--- src/rtl/pipe_pkg.sv ---
// Shared definitions for the handshaked pipeline stage register: control-bit
// positions, default payload widths and the occupancy state encoding.
package pipe_pkg;

  localparam int CTRL_MEMREAD  = 0;
  localparam int CTRL_MEMWRITE = 1;
  localparam int CTRL_MEMTOREG = 2;
  localparam int CTRL_REGWRITE = 3;

  localparam int DEF_CTRL_W = 4;
  localparam int DEF_DATA_W = 32;
  localparam int DEF_ADDR_W = 5;

  typedef enum logic [1:0] {
    EMPTY = 2'd0,
    ONE   = 2'd1,
    TWO   = 2'd2
  } occ_state_t;

endpackage

--- src/rtl/pipe_entry_reg.sv ---
// One payload register (ctrl + two data words + write-back address).
// clr_ctrl wins over load so a bubble can never carry stale control bits.
module pipe_entry_reg #(
  parameter int CTRL_W = 4,
  parameter int DATA_W = 32,
  parameter int ADDR_W = 5
) (
  input  logic              clk,
  input  logic              rst_n,
  input  logic              load,
  input  logic              clr_ctrl,
  input  logic [CTRL_W-1:0] ctrl_d,
  input  logic [DATA_W-1:0] data_a_d,
  input  logic [DATA_W-1:0] data_b_d,
  input  logic [ADDR_W-1:0] wb_addr_d,
  output logic [CTRL_W-1:0] ctrl_q,
  output logic [DATA_W-1:0] data_a_q,
  output logic [DATA_W-1:0] data_b_q,
  output logic [ADDR_W-1:0] wb_addr_q
);

  always_ff @(posedge clk or negedge rst_n) begin
    if (!rst_n) begin
      ctrl_q    <= '0;
      data_a_q  <= '0;
      data_b_q  <= '0;
      wb_addr_q <= '0;
    end else if (clr_ctrl) begin
      ctrl_q <= '0;
    end else if (load) begin
      ctrl_q    <= ctrl_d;
      data_a_q  <= data_a_d;
      data_b_q  <= data_b_d;
      wb_addr_q <= wb_addr_d;
    end
  end

endmodule

--- src/rtl/pipe_stage_reg.sv ---
// Handshaked pipeline stage register with flush and optional 2-entry skid
// buffer (SKID=1) that makes ready_o a registered signal.
module pipe_stage_reg
  import pipe_pkg::*;
#(
  parameter int CTRL_W = DEF_CTRL_W,
  parameter int DATA_W = DEF_DATA_W,
  parameter int ADDR_W = DEF_ADDR_W,
  parameter int SKID   = 0
) (
  input  logic              clk_i,
  input  logic              rst_i,
  input  logic              valid_i,
  output logic              ready_o,
  input  logic              flush_i,
  input  logic [CTRL_W-1:0] ctrl_i,
  input  logic [DATA_W-1:0] dataA_i,
  input  logic [DATA_W-1:0] dataB_i,
  input  logic [ADDR_W-1:0] wbAddr_i,
  output logic              valid_o,
  input  logic              ready_i,
  output logic [CTRL_W-1:0] ctrl_o,
  output logic [DATA_W-1:0] dataA_o,
  output logic [DATA_W-1:0] dataB_o,
  output logic [ADDR_W-1:0] wbAddr_o,
  output logic [1:0]        occ_o
);

  logic              main_load;
  logic              main_clr;
  logic [CTRL_W-1:0] main_ctrl_d;
  logic [DATA_W-1:0] main_a_d;
  logic [DATA_W-1:0] main_b_d;
  logic [ADDR_W-1:0] main_addr_d;

  pipe_entry_reg #(.CTRL_W(CTRL_W), .DATA_W(DATA_W), .ADDR_W(ADDR_W)) u_main (
    .clk(clk_i), .rst_n(rst_i), .load(main_load), .clr_ctrl(main_clr),
    .ctrl_d(main_ctrl_d), .data_a_d(main_a_d), .data_b_d(main_b_d), .wb_addr_d(main_addr_d),
    .ctrl_q(ctrl_o), .data_a_q(dataA_o), .data_b_q(dataB_o), .wb_addr_q(wbAddr_o)
  );

  generate
    if (SKID == 0) begin : g_single
      logic valid_reg;
      logic accept;
      logic emit;

      assign ready_o     = ready_i | ~valid_reg;
      assign accept      = valid_i & ready_o;
      assign emit        = valid_reg & ready_i;
      assign main_load   = accept & ~flush_i;
      assign main_clr    = flush_i | (emit & ~accept);
      assign main_ctrl_d = ctrl_i;
      assign main_a_d    = dataA_i;
      assign main_b_d    = dataB_i;
      assign main_addr_d = wbAddr_i;
      assign valid_o     = valid_reg;
      assign occ_o       = {1'b0, valid_reg};

      always_ff @(posedge clk_i or negedge rst_i) begin
        if (!rst_i)      valid_reg <= 1'b0;
        else if (flush_i) valid_reg <= 1'b0;
        else if (accept)  valid_reg <= 1'b1;
        else if (emit)    valid_reg <= 1'b0;
      end
    end else begin : g_skid
      occ_state_t        state_reg;
      occ_state_t        state_next;
      logic              ready_reg;
      logic              accept;
      logic              emit;
      logic              skid_load;
      logic              skid_clr;
      logic              from_skid;
      logic [CTRL_W-1:0] skid_ctrl;
      logic [DATA_W-1:0] skid_a;
      logic [DATA_W-1:0] skid_b;
      logic [ADDR_W-1:0] skid_addr;

      pipe_entry_reg #(.CTRL_W(CTRL_W), .DATA_W(DATA_W), .ADDR_W(ADDR_W)) u_skid (
        .clk(clk_i), .rst_n(rst_i), .load(skid_load), .clr_ctrl(skid_clr),
        .ctrl_d(ctrl_i), .data_a_d(dataA_i), .data_b_d(dataB_i), .wb_addr_d(wbAddr_i),
        .ctrl_q(skid_ctrl), .data_a_q(skid_a), .data_b_q(skid_b), .wb_addr_q(skid_addr)
      );

      assign ready_o = ready_reg;
      assign valid_o = (state_reg != EMPTY);
      assign occ_o   = state_reg;
      assign accept  = valid_i & ready_reg;
      assign emit    = valid_o & ready_i;

      // Main refills from the skid entry when draining TWO, keeping FIFO order.
      assign main_ctrl_d = from_skid ? skid_ctrl : ctrl_i;
      assign main_a_d    = from_skid ? skid_a    : dataA_i;
      assign main_b_d    = from_skid ? skid_b    : dataB_i;
      assign main_addr_d = from_skid ? skid_addr : wbAddr_i;

      always_comb begin
        state_next = state_reg;
        main_load  = 1'b0;
        main_clr   = 1'b0;
        skid_load  = 1'b0;
        skid_clr   = 1'b0;
        from_skid  = 1'b0;
        if (flush_i) begin
          state_next = EMPTY;
          main_clr   = 1'b1;
          skid_clr   = 1'b1;
        end else begin
          case (state_reg)
            EMPTY: if (accept) begin
              main_load  = 1'b1;
              state_next = ONE;
            end
            ONE: begin
              if (accept && !emit) begin
                skid_load  = 1'b1;
                state_next = TWO;
              end else if (accept && emit) begin
                main_load = 1'b1;
              end else if (emit) begin
                main_clr   = 1'b1;
                state_next = EMPTY;
              end
            end
            TWO: if (emit) begin
              main_load  = 1'b1;
              from_skid  = 1'b1;
              skid_clr   = 1'b1;
              state_next = ONE;
            end
            default: state_next = EMPTY;
          endcase
        end
      end

      always_ff @(posedge clk_i or negedge rst_i) begin
        if (!rst_i) begin
          state_reg <= EMPTY;
          ready_reg <= 1'b1;
        end else begin
          state_reg <= state_next;
          ready_reg <= (state_next != TWO);
        end
      end
    end
  endgenerate

endmodule

--- config.mk ---
export PLATFORM = ihp-sg13g2
export DESIGN_NAME = pipe_stage_reg
export DESIGN_NICKNAME = d
export VERILOG_FILES = /design/src/rtl/pipe_pkg.sv /design/src/rtl/pipe_entry_reg.sv /design/src/rtl/pipe_stage_reg.sv
export SDC_FILE = /design/constraint.sdc
export NUM_CORES = 1
export LEC_CHECK = 0
export ABC_CLOCK_PERIOD_IN_PS = 1100
export BUFFER_PORTS_ARGS = -buffer_cell sg13g2_buf_2
export CORE_ASPECT_RATIO = 0.6
export CORE_MARGIN = 20
export CORE_UTILIZATION = 30
export DETAILED_ROUTE_END_ITERATION = 16
export SYNTH_ARGS = -nofsm -noshare
export SYNTH_HDL_FRONTEND = slang
export SYNTH_SLANG_ARGS = --single-unit
--- constraint.sdc ---
create_clock -name clk_i -period 1.1 [get_ports clk_i]
set_input_delay 0.22 -clock clk_i [delete_from_list [all_inputs] [get_ports clk_i]]
set_output_delay 0.22 -clock clk_i [all_outputs]
set_load 0.05 [all_outputs]
--- ihp-sg13g2_excerpts/config.mk ---
# From ihp-sg13g2/config.mk (excerpt)
# A value set with ?= is a default, which the design's own settings replace.
export DONT_USE_CELLS += \
sg13g2_lgcp_1 \
sg13g2_sighold \
sg13g2_slgcp_1 \
sg13g2_dfrbp_2
export CORE_MARGIN ?= 17.5
export PLACE_DENSITY ?= 0.65
export MIN_ROUTING_LAYER    ?= Metal2
export MAX_ROUTING_LAYER    ?= Metal5
--- ihp-sg13g2_excerpts/tech.lef ---
# From ihp-sg13g2/lef/sg13g2_tech.lef (excerpt)
LAYER Metal1
  TYPE ROUTING ;
  DIRECTION HORIZONTAL ;
  PITCH 0.42 ;
  WIDTH 0.16 ;
END Metal1
LAYER Metal2
  TYPE ROUTING ;
  DIRECTION VERTICAL ;
  PITCH 0.48 ;
  WIDTH 0.20 ;
END Metal2
LAYER Metal3
  TYPE ROUTING ;
  DIRECTION HORIZONTAL ;
  PITCH 0.42 ;
  WIDTH 0.20 ;
END Metal3
LAYER Metal4
  TYPE ROUTING ;
  DIRECTION VERTICAL ;
  PITCH 0.48 ;
  WIDTH 0.20 ;
END Metal4
LAYER Metal5
  TYPE ROUTING ;
  DIRECTION HORIZONTAL ;
  PITCH 0.42 ;
  WIDTH 0.20 ;
END Metal5
# From ihp-sg13g2/lef/sg13g2_stdcell.lef (excerpt)
SITE CoreSite
  CLASS CORE ;
  SIZE 0.48 BY 3.78 ;
END CoreSite
--- ihp-sg13g2_excerpts/setRC.tcl ---
# From ihp-sg13g2/setRC.tcl (excerpt)
# Resistance in kohm and capacitance in pF, per um of wire. Final timing uses extracted values instead.
set_layer_rc -layer Metal2 -resistance 2.53519E-03 -capacitance 1.69121E-04
set_layer_rc -layer Metal3 -resistance 1.54329E-03 -capacitance 1.82832E-04
set_layer_rc -layer Metal4 -resistance 6.31424E-04 -capacitance 1.66454E-04
set_layer_rc -layer Metal5 -resistance 6.84051E-04 -capacitance 8.57431E-05
set_wire_rc -signal -resistance 2.07259E-03 -capacitance 1.73072E-04
set_wire_rc -clock -resistance 2.48603E-03 -capacitance 1.44812E-04
--- ihp-sg13g2_excerpts/cells.lib ---
/* An excerpt, not the whole library; the values are those that the flow read. It holds, for a
   selection of cell families, the type with the most instances after synthesis of run 1. Some cells
   of the worst setup path after layout of run 1 are included. Delay tables are given for some arcs
   of that path. The other tables are samples, cut to their first index points. Other cells,
   attributes and tables are omitted. */
/* ihp-sg13g2/lib/sg13g2_stdcell_typ_1p20V_25C.lib */
library (sg13g2_stdcell_typ_1p20V_25C) {
  delay_model : table_lookup;
  capacitive_load_unit (1,pf);
  leakage_power_unit : "1pW";
  time_unit : "1ns";
  voltage_unit : "1V";
  nom_temperature : 25;
  nom_voltage : 1.2;
  operating_conditions (sg13g2_stdcell_typ_1p20V_25C) {
    process : 1;
    temperature : 25;
    voltage : 1.2;
  }
  lu_table_template (TIMING_DELAY_7x7ds1) {
    variable_1 : input_net_transition;
    variable_2 : total_output_net_capacitance;
  }
  power_lut_template (passive_POWER_7x1ds1) {
    variable_1 : input_transition_time;
  }
  cell (sg13g2_a21oi_1) {
    area : 9.072;
    cell_leakage_power : 114.477;
    pin (Y) {
      direction : "output";
      function : "!((A1*A2)+B1)";
    }
    pin (A1) {
      direction : "input";
      capacitance : 0.00301392;
      rise_capacitance : 0.00298592;
      fall_capacitance : 0.00304192;
    }
    pin (A2) {
      direction : "input";
      capacitance : 0.00304949;
      rise_capacitance : 0.00309582;
      fall_capacitance : 0.00300316;
    }
    pin (B1) {
      direction : "input";
      capacitance : 0.00287829;
      rise_capacitance : 0.0029488;
      fall_capacitance : 0.00280779;
    }
  }
  cell (sg13g2_buf_1) {
    area : 7.2576;
    pin (X) {
      direction : "output";
      function : "A";
      timing () {
        related_pin : "A";
        timing_sense : positive_unate;
        timing_type : combinational;
        cell_rise (TIMING_DELAY_7x7ds1) {
          index_1 ("0.0186, 0.0966, 0.174, 0.3294, 0.6408, 1.263, 2.5074");
          index_2 ("0.001, 0.0234, 0.039, 0.0648, 0.108, 0.18, 0.3");
          values ( \
            "0.0497009, 0.115315, 0.158891, 0.230819, 0.350969, 0.551218, 0.884669", \
            "0.0829743, 0.149228, 0.192875, 0.26469, 0.385024, 0.585176, 0.91895", \
            "0.103788, 0.170779, 0.214343, 0.286279, 0.406452, 0.606907, 0.940268", \
            "0.132908, 0.202704, 0.246186, 0.317797, 0.437829, 0.63809, 0.971759", \
            "0.172056, 0.249008, 0.292117, 0.363637, 0.483223, 0.683356, 1.01661", \
            "0.224761, 0.315172, 0.358203, 0.429152, 0.5489, 0.747993, 1.08054", \
            "0.295565, 0.406667, 0.45348, 0.525325, 0.64542, 0.845755, 1.1786" \
          );
        }
      }
    }
    pin (A) {
      direction : "input";
      capacitance : 0.00226339;
      rise_capacitance : 0.00229273;
      fall_capacitance : 0.00223405;
    }
  }
  cell (sg13g2_buf_4) {
    area : 14.5152;
    cell_leakage_power : 337.354;
    pin (X) {
      direction : "output";
      function : "A";
    }
    pin (A) {
      direction : "input";
      capacitance : 0.00370215;
      rise_capacitance : 0.0038592;
      fall_capacitance : 0.00354511;
    }
  }
  cell (sg13g2_dfrbpq_1) {
    area : 48.9888;
    cell_leakage_power : 510.516;
    pin (Q) {
      direction : "output";
      function : "IQ";
    }
    pin (CLK) {
      direction : "input";
      capacitance : 0.00276968;
      rise_capacitance : 0.00296935;
      fall_capacitance : 0.00253673;
      internal_power () {
        rise_power (passive_POWER_7x1ds1) {
          index_1 ("0.0186, 0.0966, 0.174");
          values ( \
            "0.0110468, 0.0106605, 0.0106869" \
          );
        }
      }
    }
    pin (D) {
      direction : "input";
      capacitance : 0.00141962;
      rise_capacitance : 0.00140953;
      fall_capacitance : 0.00142972;
    }
    pin (RESET_B) {
      direction : "input";
      capacitance : 0.00508666;
      rise_capacitance : 0.00509659;
      fall_capacitance : 0.00507838;
    }
    ff (IQ,IQN) {
      clear : "RESET_B'";
      clocked_on : "CLK";
      next_state : "D";
    }
  }
  cell (sg13g2_dfrbpq_2) {
    area : 50.8032;
    pin (Q) {
      direction : "output";
      function : "IQ";
      timing () {
        related_pin : "CLK";
        timing_sense : non_unate;
        timing_type : rising_edge;
        cell_fall (TIMING_DELAY_7x7ds1) {
          index_1 ("0.0186, 0.0966, 0.174, 0.3294, 0.6408, 1.263, 2.5074");
          index_2 ("0.001, 0.0468, 0.078, 0.1296, 0.216, 0.36, 0.6");
          values ( \
            "0.166796, 0.229169, 0.264228, 0.321604, 0.417295, 0.576601, 0.841756", \
            "0.204373, 0.266674, 0.301771, 0.359087, 0.454836, 0.614001, 0.879566", \
            "0.229688, 0.291984, 0.327085, 0.384473, 0.480137, 0.639458, 0.904642", \
            "0.266348, 0.328652, 0.363775, 0.42114, 0.516847, 0.676008, 0.941281", \
            "0.317347, 0.379652, 0.414753, 0.472102, 0.567793, 0.727, 0.992259", \
            "0.386113, 0.448498, 0.483598, 0.540978, 0.636648, 0.795895, 1.06114", \
            "0.47277, 0.535037, 0.570129, 0.627507, 0.723248, 0.882508, 1.14765" \
          );
        }
      }
    }
    pin (CLK) {
      direction : "input";
      capacitance : 0.00277906;
      rise_capacitance : 0.00297907;
      fall_capacitance : 0.00254571;
    }
    pin (D) {
      direction : "input";
      capacitance : 0.00142328;
      rise_capacitance : 0.00141333;
      fall_capacitance : 0.00143324;
    }
    pin (RESET_B) {
      direction : "input";
      capacitance : 0.00513072;
      rise_capacitance : 0.00514108;
      fall_capacitance : 0.00512209;
    }
    ff (IQ,IQN) {
      clear : "RESET_B'";
      clocked_on : "CLK";
      next_state : "D";
    }
  }
  cell (sg13g2_mux2_1) {
    area : 18.144;
    cell_leakage_power : 246.339;
    pin (X) {
      direction : "output";
      function : "(!S*A0)+(S*A1)";
    }
    pin (A0) {
      direction : "input";
      capacitance : 0.00278055;
      rise_capacitance : 0.00282301;
      fall_capacitance : 0.00273808;
    }
    pin (A1) {
      direction : "input";
      capacitance : 0.00288461;
      rise_capacitance : 0.0029269;
      fall_capacitance : 0.00284232;
    }
    pin (S) {
      direction : "input";
      capacitance : 0.00505031;
      rise_capacitance : 0.00509659;
      fall_capacitance : 0.00500403;
    }
  }
}
After elaboration in Yosys (flattened, before gate mapping):

Cells that the tools add are included.

* bits in read-only memories: 0
* latch bits: 0
* flip-flop bits (word level): 74
* output and inout port bits: 77
* memory bits (writable): 0
* input port bits: 78
* memories kept: 0

* bitwise operators: 10
* shift-type cells: 0
* $lt $le $gt $ge: 0
* eq/ne operators: 0
* divide/modulo/power cells: 0
* muxes and demuxes: 5
* reductions and logical operators: 3
* multiply operators: 0
* add/sub/neg operators: 0

Operators by type and width (count)
* 4-bit 2-to-1 mux: 2
* 1-bit bitwise AND: 4
* 1-bit inverter: 4
* 1-bit 2-to-1 mux: 3
* 3-bit nonzero test: 1
* 1-bit bitwise OR: 2
* 2-bit AND reduction: 1
* 2-bit nonzero test: 1

Logic depth before layout (Yosys ltp):

Gate-level depths: netlist of run 1.

* depth after elaboration: 8
* mapped depth: 6
* mapped depth without buffers: 3

Hierarchy:

Synthesis of run 1 repeated with hierarchy kept, for this count alone.

* cell total of the unflattened synthesis: 174
* area total of the unflattened synthesis: 5336.2 um^2

By module, submodules not included
* pipe_entry_reg: cells an instance 163, seq. area each 3576.2 um^2, instances 1, area an instance 5191.0 um^2
* pipe_stage_reg: cells an instance 11, seq. area each 49.0 um^2, instances 1, area an instance 145.2 um^2

Worst setup path after synthesis of run 1:

Ideal clock, no wire load.

* path type: register to register
* start point: register g_single.valid_reg (netlist: valid_o)
* end point: register u_main.data_b_q[10]
* stages on the path, launching flop included: 7
* arrival time: 1.114 ns
* setup time: 0.118 ns
* buffers on the path: 3
* setup slack: -0.133 ns
* period minus slack after synthesis: 1.233 ns
* cells stage by stage: dfrbpq_1 > nand2b_2 > and2_1 > buf_4 > buf_16 > buf_16 > mux2_1

* longest elaborated chain between the ends: 8
* elaborated cells on any way between the ends: 10
* classes of those cells: 9 x bitwise; 1 x reduce/logical

RTL lines
* from (decl): line pipe_stage_reg.sv:44 `logic valid_reg;`
* from (signal assigned): line pipe_stage_reg.sv:61 `if (!rst_i) valid_reg <= 1'b0;`
* from (signal assigned): line pipe_stage_reg.sv:62 `else if (flush_i) valid_reg <= 1'b0;`
* from (signal assigned): line pipe_stage_reg.sv:63 `else if (accept) valid_reg <= 1'b1;`
* 1-bit inverter (*): line pipe_stage_reg.sv:48 `assign ready_o = ready_i | ~valid_reg;`
* 1-bit bitwise OR (*): line pipe_stage_reg.sv:48
* net ready_o: line pipe_stage_reg.sv:14 `output logic ready_o,`
* 1-bit bitwise AND (*): line pipe_stage_reg.sv:49 `assign accept = valid_i & ready_o;`
* 1-bit inverter: line pipe_stage_reg.sv:52 `assign main_clr = flush_i | (emit & ~accept);`
* 1-bit bitwise AND: line pipe_stage_reg.sv:52
* 1-bit bitwise OR: line pipe_stage_reg.sv:52
* 1-bit inverter (no source line)
* 2-bit AND reduction (no source line) (*)
* to (signal assigned): line pipe_entry_reg.sv:33 `data_b_q <= data_b_d;`
* to (decl): line pipe_entry_reg.sv:18 `output logic [DATA_W-1:0] data_b_q,`

The timed path passes the listed nets; every way through them passes the cells marked *.
A chain may end at the register's enable or synchronous reset.

Worst setup path after layout of run 1:

* start point: register g_single.valid_reg (netlist: valid_o)
* end point: output ready_o

* longest elaborated chain between the ends: 2

RTL lines (line)
* 1-bit inverter: pipe_stage_reg.sv:48
* 1-bit bitwise OR: pipe_stage_reg.sv:48
* to (decl): pipe_stage_reg.sv:14

No other way between the ends.

Cells and area after synthesis of run 1, for the excerpt's cell types:

Instances and area
* dfrbpq_1: count 74, total area 3625.2 um^2
* mux2_1: count 70, total area 1270.1 um^2
* buf_4: count 6, total area 87.1 um^2
* a21oi_1: count 5, total area 45.4 um^2
* buf_1: count 2, total area 14.5 um^2
* types not in the excerpt (8): count 15, total area 208.7 um^2
* total: count 172, total area 5250.9 um^2

Worst setup path after layout of run 1, arc by arc:

With extracted wires. A load is pins plus wire; the timer also models wire resistance, so a delay can differ from the table's value at that load.

* path type: register to output
* launch clock arrival: 0.2893 ns

Arc by arc
* dfrbpq_2: timing arc CLK -> Q, edges rise -> fall, wire delay to the input 0.0000 ns, input transition 0.0270 ns, load 0.0191 pF, arc delay 0.1954 ns
* nand2b_2: timing arc B -> Y, edges fall -> rise, wire delay to the input 0.0002 ns, input transition 0.0419 ns, load 0.0059 pF, arc delay 0.0336 ns
* buf_1: timing arc A -> X, edges rise -> rise, wire delay to the input 0.0000 ns, input transition 0.0300 ns, load 0.0235 pF, arc delay 0.1204 ns
* buf_2: timing arc A -> X, edges rise -> rise, wire delay to the input 0.0002 ns, input transition 0.1019 ns, load 0.0538 pF, arc delay 0.1758 ns

* arrival time: 0.8155 ns
* required time: 0.8800 ns
* setup slack: 0.0645 ns

==> run summary, run 1 <==
The flow ran to the end, but the final reports show violations. The final reports fail on fanout limit. The cell area after layout came out at 7680 um2. The overall global routing resource usage is 0.0557. The power per unit of standard cell area was 1180 nW/um2. The number of warnings issued by yosys is 1. STA classifies the critical path startpoint as a flip-flop. The number of global-route vias before repair was 2437; the post-route clock skew was 0.00162 ns. The run gives 0 as the total inserted antenna cells. The clock slew seen by the registers of the worst setup and hold paths is 0.03 ns, and the gate count of the mapped netlist is 172. The clock power share was 0.353. Starting DRC count in detailed routing: 56. By count the netlist is led by sg13g2_dfrbpq_1 (74), sg13g2_mux2_1 (70), sg13g2_buf_4 (6). The overall power after layout was 9.08 mW. The maximum fanout along the worst path is 6, and the via density per instance is 5.23. Together, buffers and inverters on the worst path number 2. Clock tree synthesis found a total of 74 sinks. The worst slew margin relative to its limit came out at 0.924. The tightest min-delay check is of the in -> reg type.

The final layout contains 441 nets. The tools report the global-route wire length before repair as 17800 um. The number of synthesized register bits was 74; the leakage power figure was 632 nW. The combinational cell fraction of total power came out at 0.176.

Slew at the pin with the worst max-slew slack: 0.192 ns. In the synthesized netlist the dominant register cell turns out to be sg13g2_dfrbpq_1. The logs give 17 for the largest net degree at the start of global routing and 2 for the clock tree buffer depth.

In this design, the largest share of critical-path delay is due to buffers and inverters. For the overall overflow remaining after global route, the log shows 0. The H-tree generated during clock tree synthesis spans 4 levels. The starting utilization of the core area was 0.314. Data on the critical path is required at its endpoint by 0.88 ns.

TritonCTS created 17 clock buffers. Detailed routing inserted a total of 1967 vias. For this run, design rule violations remaining after detail routing come to 0.

Critical path endpoint category: an output port. Measured along the x axis, the die boundary spans 211 um. The share of final-layout standard cells stronger than drive strength 1 is 0.503, and the initial antenna violation count is 0.

Timing would allow up to 966 MHz. The floorplan has 26 rows. Cell internal power was estimated by the tool at 7.00 mW. The layout filler cell count came out at 969. Startpoint of the worst-slack reg-to-reg timing path: valid_o$_DFFE_PN0P_.

The multi-input combinational cells in the finished layout cover a total of 1420 um2. Prior to clock tree synthesis, the placed netlist has a worst setup slack of 0.0130 ns. For the insertion delay of the later-clocked pin in the worst-skew pair, the log shows 0.29 ns. When the netlist entered floorplanning its net count stood at 250. In this run the most critical hold path is launched from ctrl_i[3]. The floorplan step defined a die boundary enclosing 30000 um2. Setup total negative slack on the finished layout was measured at 0 ns. For the placed cell area, the log shows 6830 um2. The analysis attributes to net switching a power of 2.08 mW. The run gives 0 as the number of pins with negative max-slew slack in the final report.

The net switching share of the total power is 0.229. The critical path class was reg -> out. The top cell type's share of synthesized area is 0.690, and the share of the yosys chip area belonging to registers is 0.690. The cell at the slowest stage of the critical path was sg13g2_dfrbpq_2.

Across the whole layout, storage elements account for 3630 um2. The critical path goes through nand2b_2, buf_1, buf_2. Summed over all nets, the half-perimeter wirelength after detailed placement is 9900 um. The largest total area in the synthesized netlist belongs to sg13g2_dfrbpq_1.

For the finished layout, the period the worst path requires is 1.04 ns. The Metal3 wire length was 6510 um; the post-CTS repair timing setup buffer count was 0. The final-layout worst hold slack came out at 0.106 ns. TritonCTS built the clock tree. In this design, the stage delay of the slowest critical-path cell is 0.20 ns. Setup violations remaining at the end of the flow were counted as 0. Mean instance size in the synthesized netlist: 30.5 um2. 155 I/O pins were placed. The cell at the root of the clock tree was sg13g2_buf_8. The cts-stage hold buffer count was 0; the wire length the detailed router placed on Metal2 was 5600 um. In this run, distinct cell masters in the synthesized netlist total 13. Tracing the worst setup path back leads to its startpoint at valid_o$_DFFE_PN0P_. Dividing the detail-routed wire length by the instance count gives 32.3 um.

The max-fanout violation count was 1; the count of endpoints failing hold in the final timing report was 0. The first detailed-routing pass ran for 4 iterations. The final routed wirelength across all metal layers is 12200 um, and the post-synthesis cell area is 5250 um2. Detailed routing placed a total of 37 um of wire on Metal4.

After clock tree synthesis, the repair step resized 0 gates. In the post-synthesis netlist, the biggest area contributors are sg13g2_dfrbpq_1 (69%), sg13g2_mux2_1 (24%), sg13g2_buf_16 (1.7%). The die outline height was 142 um.

The dominant cell by count in the synthesized netlist was sg13g2_dfrbpq_1. The logs give 16700 um2 for the area of the core and 0.0645 ns for the worst-case setup margin in the final layout. In this run the remaining antenna-violating nets after routing total 0. The count of buffers added on input and output ports is 153.

The synthesis-to-layout area growth was 46.3%. The tap cell count is 0, and the largest voltage drop on the vdd net is 7560 uV. The fraction of the cycle the final worst path needs was 0.941. At the end of routability-driven placement, the weighted congestion stood at 0.591.

Arrival time at the worst endpoint: 0.82 ns. Setup repair after global routing left no endpoint under its margin. The proportion of power drawn by flip-flops and latches was 0.471. Count of maximum capacitance violations: 0.
[sequential cells by signal, indices dropped and copies added, names as in the netlist]
register,count
valid_o,1
u_main.wb_addr_q,5
u_main.data_b_q,32
u_main.data_a_q,32
u_main.ctrl_q,4
[cells by family (layout without fill, tap and decap cells)]
group           Yosys count  count (layout)  synth area share
compound gates            5               5           0.00864
buf+inv                  11             215            0.0377
flops                    74              74             0.690
mux                      70              70             0.242
other cells               1               1           0.00138
simple gates             11              11            0.0200
[cell usage in the layout (no fill, tap or decap), drive strengths merged]
| cell | count |
|---|---|
| nand2b | 5 |
| inv | 7 |
| a21oi | 5 |
| and2 | 1 |
| buf | 208 |
| nor2b | 1 |
| mux2 | 70 |
| dfrbpq | 74 |
| tielo | 1 |
| nand3 | 4 |
[power groups by stage]
stage / logic, mW / clock network (mW) / registers (mW)
3_5_place_dp: 1.62 / 0 / 4.30
4_1_cts: 1.62 / 3.28 / 4.28
6_report: 1.60 / 3.21 / 4.27
3_3_place_gp: 1.61 / 0 / 4.30
5_1_grt: 1.68 / 3.39 / 4.31
2_1_floorplan: 0.330 / 0 / 4.99
[area by class of cell]
class,count,share of cell area
inverter,1,0.000709
timing repair buffer,182,0.231
clock buffer,26,0.106
tie,1,0.000945
multi-input combinational,86,0.185
clock inverter,6,0.00425
sequential,74,0.472
[worst paths after layout]
check	to	slack, ns	cells after the start
min in group asynchronous	u_main.data_b_q[14]$_DFFE_PN0P_	0.20	1
setup / recovery	ready_o	0.06	3
hold / removal	u_main.ctrl_q[3]$_DFFE_PN0P_	0.11	3
hold reg to reg	u_main.ctrl_q[3]$_DFFE_PN0P_	0.30	2
max in group asynchronous	u_main.data_b_q[19]$_DFFE_PN0P_	0.61	3
setup reg to reg	u_main.data_b_q[10]$_DFFE_PN0P_	0.18	5
[routing by layer]
metal,vias up,GRT usage,part of all wire
Metal5,-,0,0
Metal4,0,0,0.0030
Metal3,6,0.109,0.54
Metal2,893,0.114,0.46
Metal1,1068,-,-
[per-stage QoR]
stage / std cells / util
4_1_cts: 376 / 0.459
3_3_place_gp: 344 / 0.408
3_5_place_dp: 344 / 0.408
2_1_floorplan: 172 / -
6_report: 376 / 0.459
5_1_grt: 376 / 0.459
[worst min-delay path: cells and delay by family]
kind	cells	cell delay, ns
buffers and inverters	1	0.06
AO/OA/AOI/OAI	1	0.05
AND/OR/NAND/NOR	1	0.04
Note: power is estimated with default switching activity, not from simulation.
==> run 2, diff against run 1 <==
--- a/config.mk
+++ b/config.mk
@@ -13,4 +13,5 @@
 export DETAILED_ROUTE_END_ITERATION = 16
 export SYNTH_ARGS = -nofsm -noshare
 export SYNTH_HDL_FRONTEND = slang
+export SYNTH_HIERARCHICAL = 1
 export SYNTH_SLANG_ARGS = --single-unit
==> run 2 against run 1 <==
Against the previous run: clock power barely moved; critical path type is now reg -> reg; via count rose by 0.66%; die area rose by 1.2%; global-route usage barely moved; synthesized cell count rose by 1.2%; the flow still finishes with violations (fanout limit); utilization rose by 1.0 points; sequential power rose by 5.6%; critical path depth rose by 3; worst hold slack got worse by 0.0075 ns; worst setup slack got worse by 0.0065 ns; sequential share of layout area fell by 1.4 points; area after synthesis rose by 1.6%.
==> run summary, run 2 <==
The synthesized netlist net count was 252. The final layout contains 447 nets. In this run the most critical hold path is launched from ctrl_i[0]. The logs give 155 for the number of ports placed on the die boundary and 0.316 for the starting utilization of the core area. The register-to-register path setup slack was 0.06 ns; the largest voltage drop on the vdd net was 8470 uV. Total inserted antenna cells: 0. For the overall global routing resource usage, the log shows 0.0555. Wire length the detailed router placed on Metal2: 5730 um. Via density per instance: 5.18. At the end of routability-driven placement, the weighted congestion stood at 0.596.

The tools report the Metal4 wire length as 4 um. The total area inside the core boundary comes to 16900 um2. The run gives 0 as the initial antenna violation count.

The top cell type's share of synthesized area came out at 0.679. The tightest min-delay check is of the in -> reg type. The tools report the gate count of the mapped netlist as 174.

For the post-CTS repair timing setup buffer count, the log shows 0. The top cell types in the final layout, fill and taps aside, are sg13g2_buf_2 (160), sg13g2_dfrbpq_1 (73), sg13g2_mux2_1 (60). Summed over all layers, the global routing overflow is 0.

The die is 212 um wide. The slowest stage of the critical path belongs to the cell sg13g2_dfrbpq_2. The worst register-to-register path ends at u_main/data_a_q[31]$_DFFE_PN0P_. For this run, the detailed router's first-pass iteration total came to 4.

The flow ran to the end, but the final reports show violations. Setup total negative slack on the finished layout was measured at 0 ns. Timing would allow up to 960 MHz. The run gives 1.27 ns as the critical path data required time. Category of cells accounting for the largest share of critical-path delay: simple AND/OR/NAND/NOR gates. Commonest non-fill, non-tap cell in the layout: sg13g2_buf_2. The worst hold path terminates at u_main/ctrl_q[0]$_DFFE_PN0P_. The final route contains 1980 vias.

Among all flip-flop cells after synthesis, the most frequent one is sg13g2_dfrbpq_1. The count of buffers inserted at the top-level ports is 153, and the worst reg2reg path depth is 6. Ranked by total cell area, the synthesized netlist is headed by sg13g2_dfrbpq_1 (68%), sg13g2_mux2_1 (20%), sg13g2_mux2_2 (3.4%).

Number of warnings issued by yosys: 4. The most common cell in the synthesized netlist is sg13g2_dfrbpq_1. The final reports fail on fanout limit.

The peak per-stage delay on the critical path is 0.20 ns. Of all nets on the critical path, the largest fanout is 6. Setup violations remaining at the end of the flow were counted as 0. The logs give 955 for the layout filler cell count and 6830 um for the Metal3 wire length. The run gives 1.21 ns as the arrival time at the worst endpoint.

The critical path endpoint category was a flip-flop. The max-fanout violation count is 1. The fraction of the cycle the final worst path needs was 0.947. The number of hold buffers added after CTS was 0. The tools report the startpoint of the worst-slack reg-to-reg timing path as valid_o$_DFFE_PN0P_. The biggest area contributor in the post-synthesis netlist is sg13g2_dfrbpq_1. The worst hold path passes through 3 cells. The mapped netlist covers 5340 um2. For the number of clock sinks, the log shows 74.

The final routed wirelength across all metal layers was 12600 um. The tools report the number of nets still failing antenna checks after routing as 0. The floorplan step defined a die boundary enclosing 30400 um2. Power per unit of standard cell area: 1230 nW/um2.

The number of synthesized register bits is 74, and the wire length per cell is 32.9 um. The starting DRC count in detailed routing came out at 62. Share of the yosys chip area belonging to registers: 0.679. Setup repair after global routing left no endpoint under its margin. For the deepest level of the CTS H-tree, the log shows 4. The worst setup path is launched from a flip-flop. Buffers inserted during clock tree synthesis total 17. The synthesis-to-layout area growth came out at 48.5%. The post-route clock skew is 0.00405 ns. In the final layout, the registers with the most flip-flops are u_main/data_a_q x32, u_main/data_b_q x32, u_main/wb_addr_q x5. After detailed routing, the number of remaining DRC violations is 0. The post-route minimum period is 1.04 ns. Entering global routing, the biggest net connects 17 pins. The run gives 2292 as the number of global-route vias before repair. Once the clock tree was built, the resizer swapped 0 gates to a different size. The first global-routing pass estimated 17600 um of wire.

The tool flagged a number of max-cap violations equal to 0. The later pin in the worst-skew pair is clocked with a latency of 0.29 ns. Cell at the root of the clock tree: sg13g2_buf_8. For this design the static power due to leakage is 635 nW. Dividing the synthesized area by the synthesized cell count gives 30.7 um2. The clock slew seen by the registers of the worst setup and hold paths works out to 0.03 ns. Together, buffers and inverters on the worst path number 2. Number of pins with negative max-slew slack in the final report: 0. For the pin with the worst max-slew slack, the measured transition is 0.169 ns. The tools report the post-synthesis cell type count as 17. The setup path with the least slack is of type reg -> reg. The commonest cells after synthesis are sg13g2_dfrbpq_1 (74), sg13g2_mux2_1 (60), sg13g2_mux2_2 (9). After the flow finishes, the layout carries non-filler instances totaling 382.

Walking the worst path, the cells encountered are nand2b_2, and2_2, nor2b_2, buf_8, buf_1, mux2_2. TritonCTS built the clock tree. Detailed placement ended at an HPWL of 10300 um. The worst slew margin relative to its limit was 0.933. The tap cell count is 0, and the die outline height is 143 um.

For the number of instances in the placed design, the log shows 350. For the number of rows created at floorplan, the log shows 26. The share of final-layout standard cells stronger than drive strength 1 is 0.537, and the clock tree buffer depth is 2. The count of endpoints failing hold in the final timing report is 0.
run 2: changes by cell type in the layout (fill, tap and decap cells not counted), moves of 2 or more:
| cell | change |
|---|---|
| sg13g2_mux2_1 | -10 |
| sg13g2_mux2_2 | +9 |
| sg13g2_buf_16 | +6 |
| sg13g2_nand2_1 | +4 |
| sg13g2_nand3_1 | -4 |
| sg13g2_buf_2 | +3 |
| sg13g2_buf_4 | -3 |
| sg13g2_buf_8 | -2 |
run 2: kinds of logic after synthesis:
group | share of synthesized area
flops | 0.679
mux | 0.238
simple gates | 0.0248
buf+inv | 0.0473
compound gates | 0.00952
other cells | 0.00136
run 2: where the power goes:
group	switching [mW]	total, mW	internal, mW
Sequential	0.182	4.51	4.33
Combinational	1.28	2.01	0.724
Clock	0.937	3.22	2.28
Total	2.40	9.74	7.33
run 2: worst min-delay path, delay by kind of cell:
kind	cells	cell delay, ns
buf+inv	1	0.06
simple gates	1	0.03
compound gates	1	0.05
run 2: layout make-up:
class                      count  area, um2  share of cell area
tie                            1       7.26            0.000916
clock buffer                  26        815               0.103
sequential                    74       3630               0.458
inverter                       1       5.44            0.000687
timing repair buffer         186       1980               0.250
clock inverter                 6       32.7             0.00412
multi-input combinational     88       1450               0.183
run 2: per-stage QoR:
stage | area, um2 | utilization | hold slack [ns] | setup WS [ns] | power [mW]
6_report | 7920 | 0.469 | 0.0990 | 0.0580 | 9.74
5_1_grt | 7920 | 0.469 | 0.0907 | 0.0108 | 10.0
4_1_cts | 7920 | 0.469 | 0.0879 | 0.0612 | 9.82
3_5_place_dp | 7070 | 0.419 | 0.300 | -0.0944 | 6.57
3_3_place_gp | 7070 | 0.419 | 0.292 | -0.0896 | 6.55
2_1_floorplan | 5340 | - | 0.270 | -0.119 | 5.82
run 2: worst max-delay path by stage:
stage,startpoint,to,slack [ns],cells past startpoint
after floorplan,valid_o$_DFFE_PN0P_,u_main/data_a_q[20]$_DFFE_PN0P_,-0.12,7
after global placement,valid_i,u_main/data_a_q[31]$_DFFE_PN0P_,-0.09,7
after detailed placement,valid_i,u_main/data_a_q[31]$_DFFE_PN0P_,-0.09,7
after CTS,valid_o$_DFFE_PN0P_,u_main/data_a_q[31]$_DFFE_PN0P_,0.06,6
after global routing,valid_o$_DFFE_PN0P_,u_main/data_a_q[31]$_DFFE_PN0P_,0.01,6
final,valid_o$_DFFE_PN0P_,u_main/data_a_q[31]$_DFFE_PN0P_,0.06,6
run 2: metal layers:
| layer | GRT usage | part of all wire | vias up |
|---|---|---|---|
| Metal3 | 0.109 | 0.54 | 2 |
| Metal5 | 0 | 0 | - |
| Metal4 | 0 | 0.00032 | 0 |
| Metal2 | 0.113 | 0.46 | 910 |
| Metal1 | - | - | 1068 |
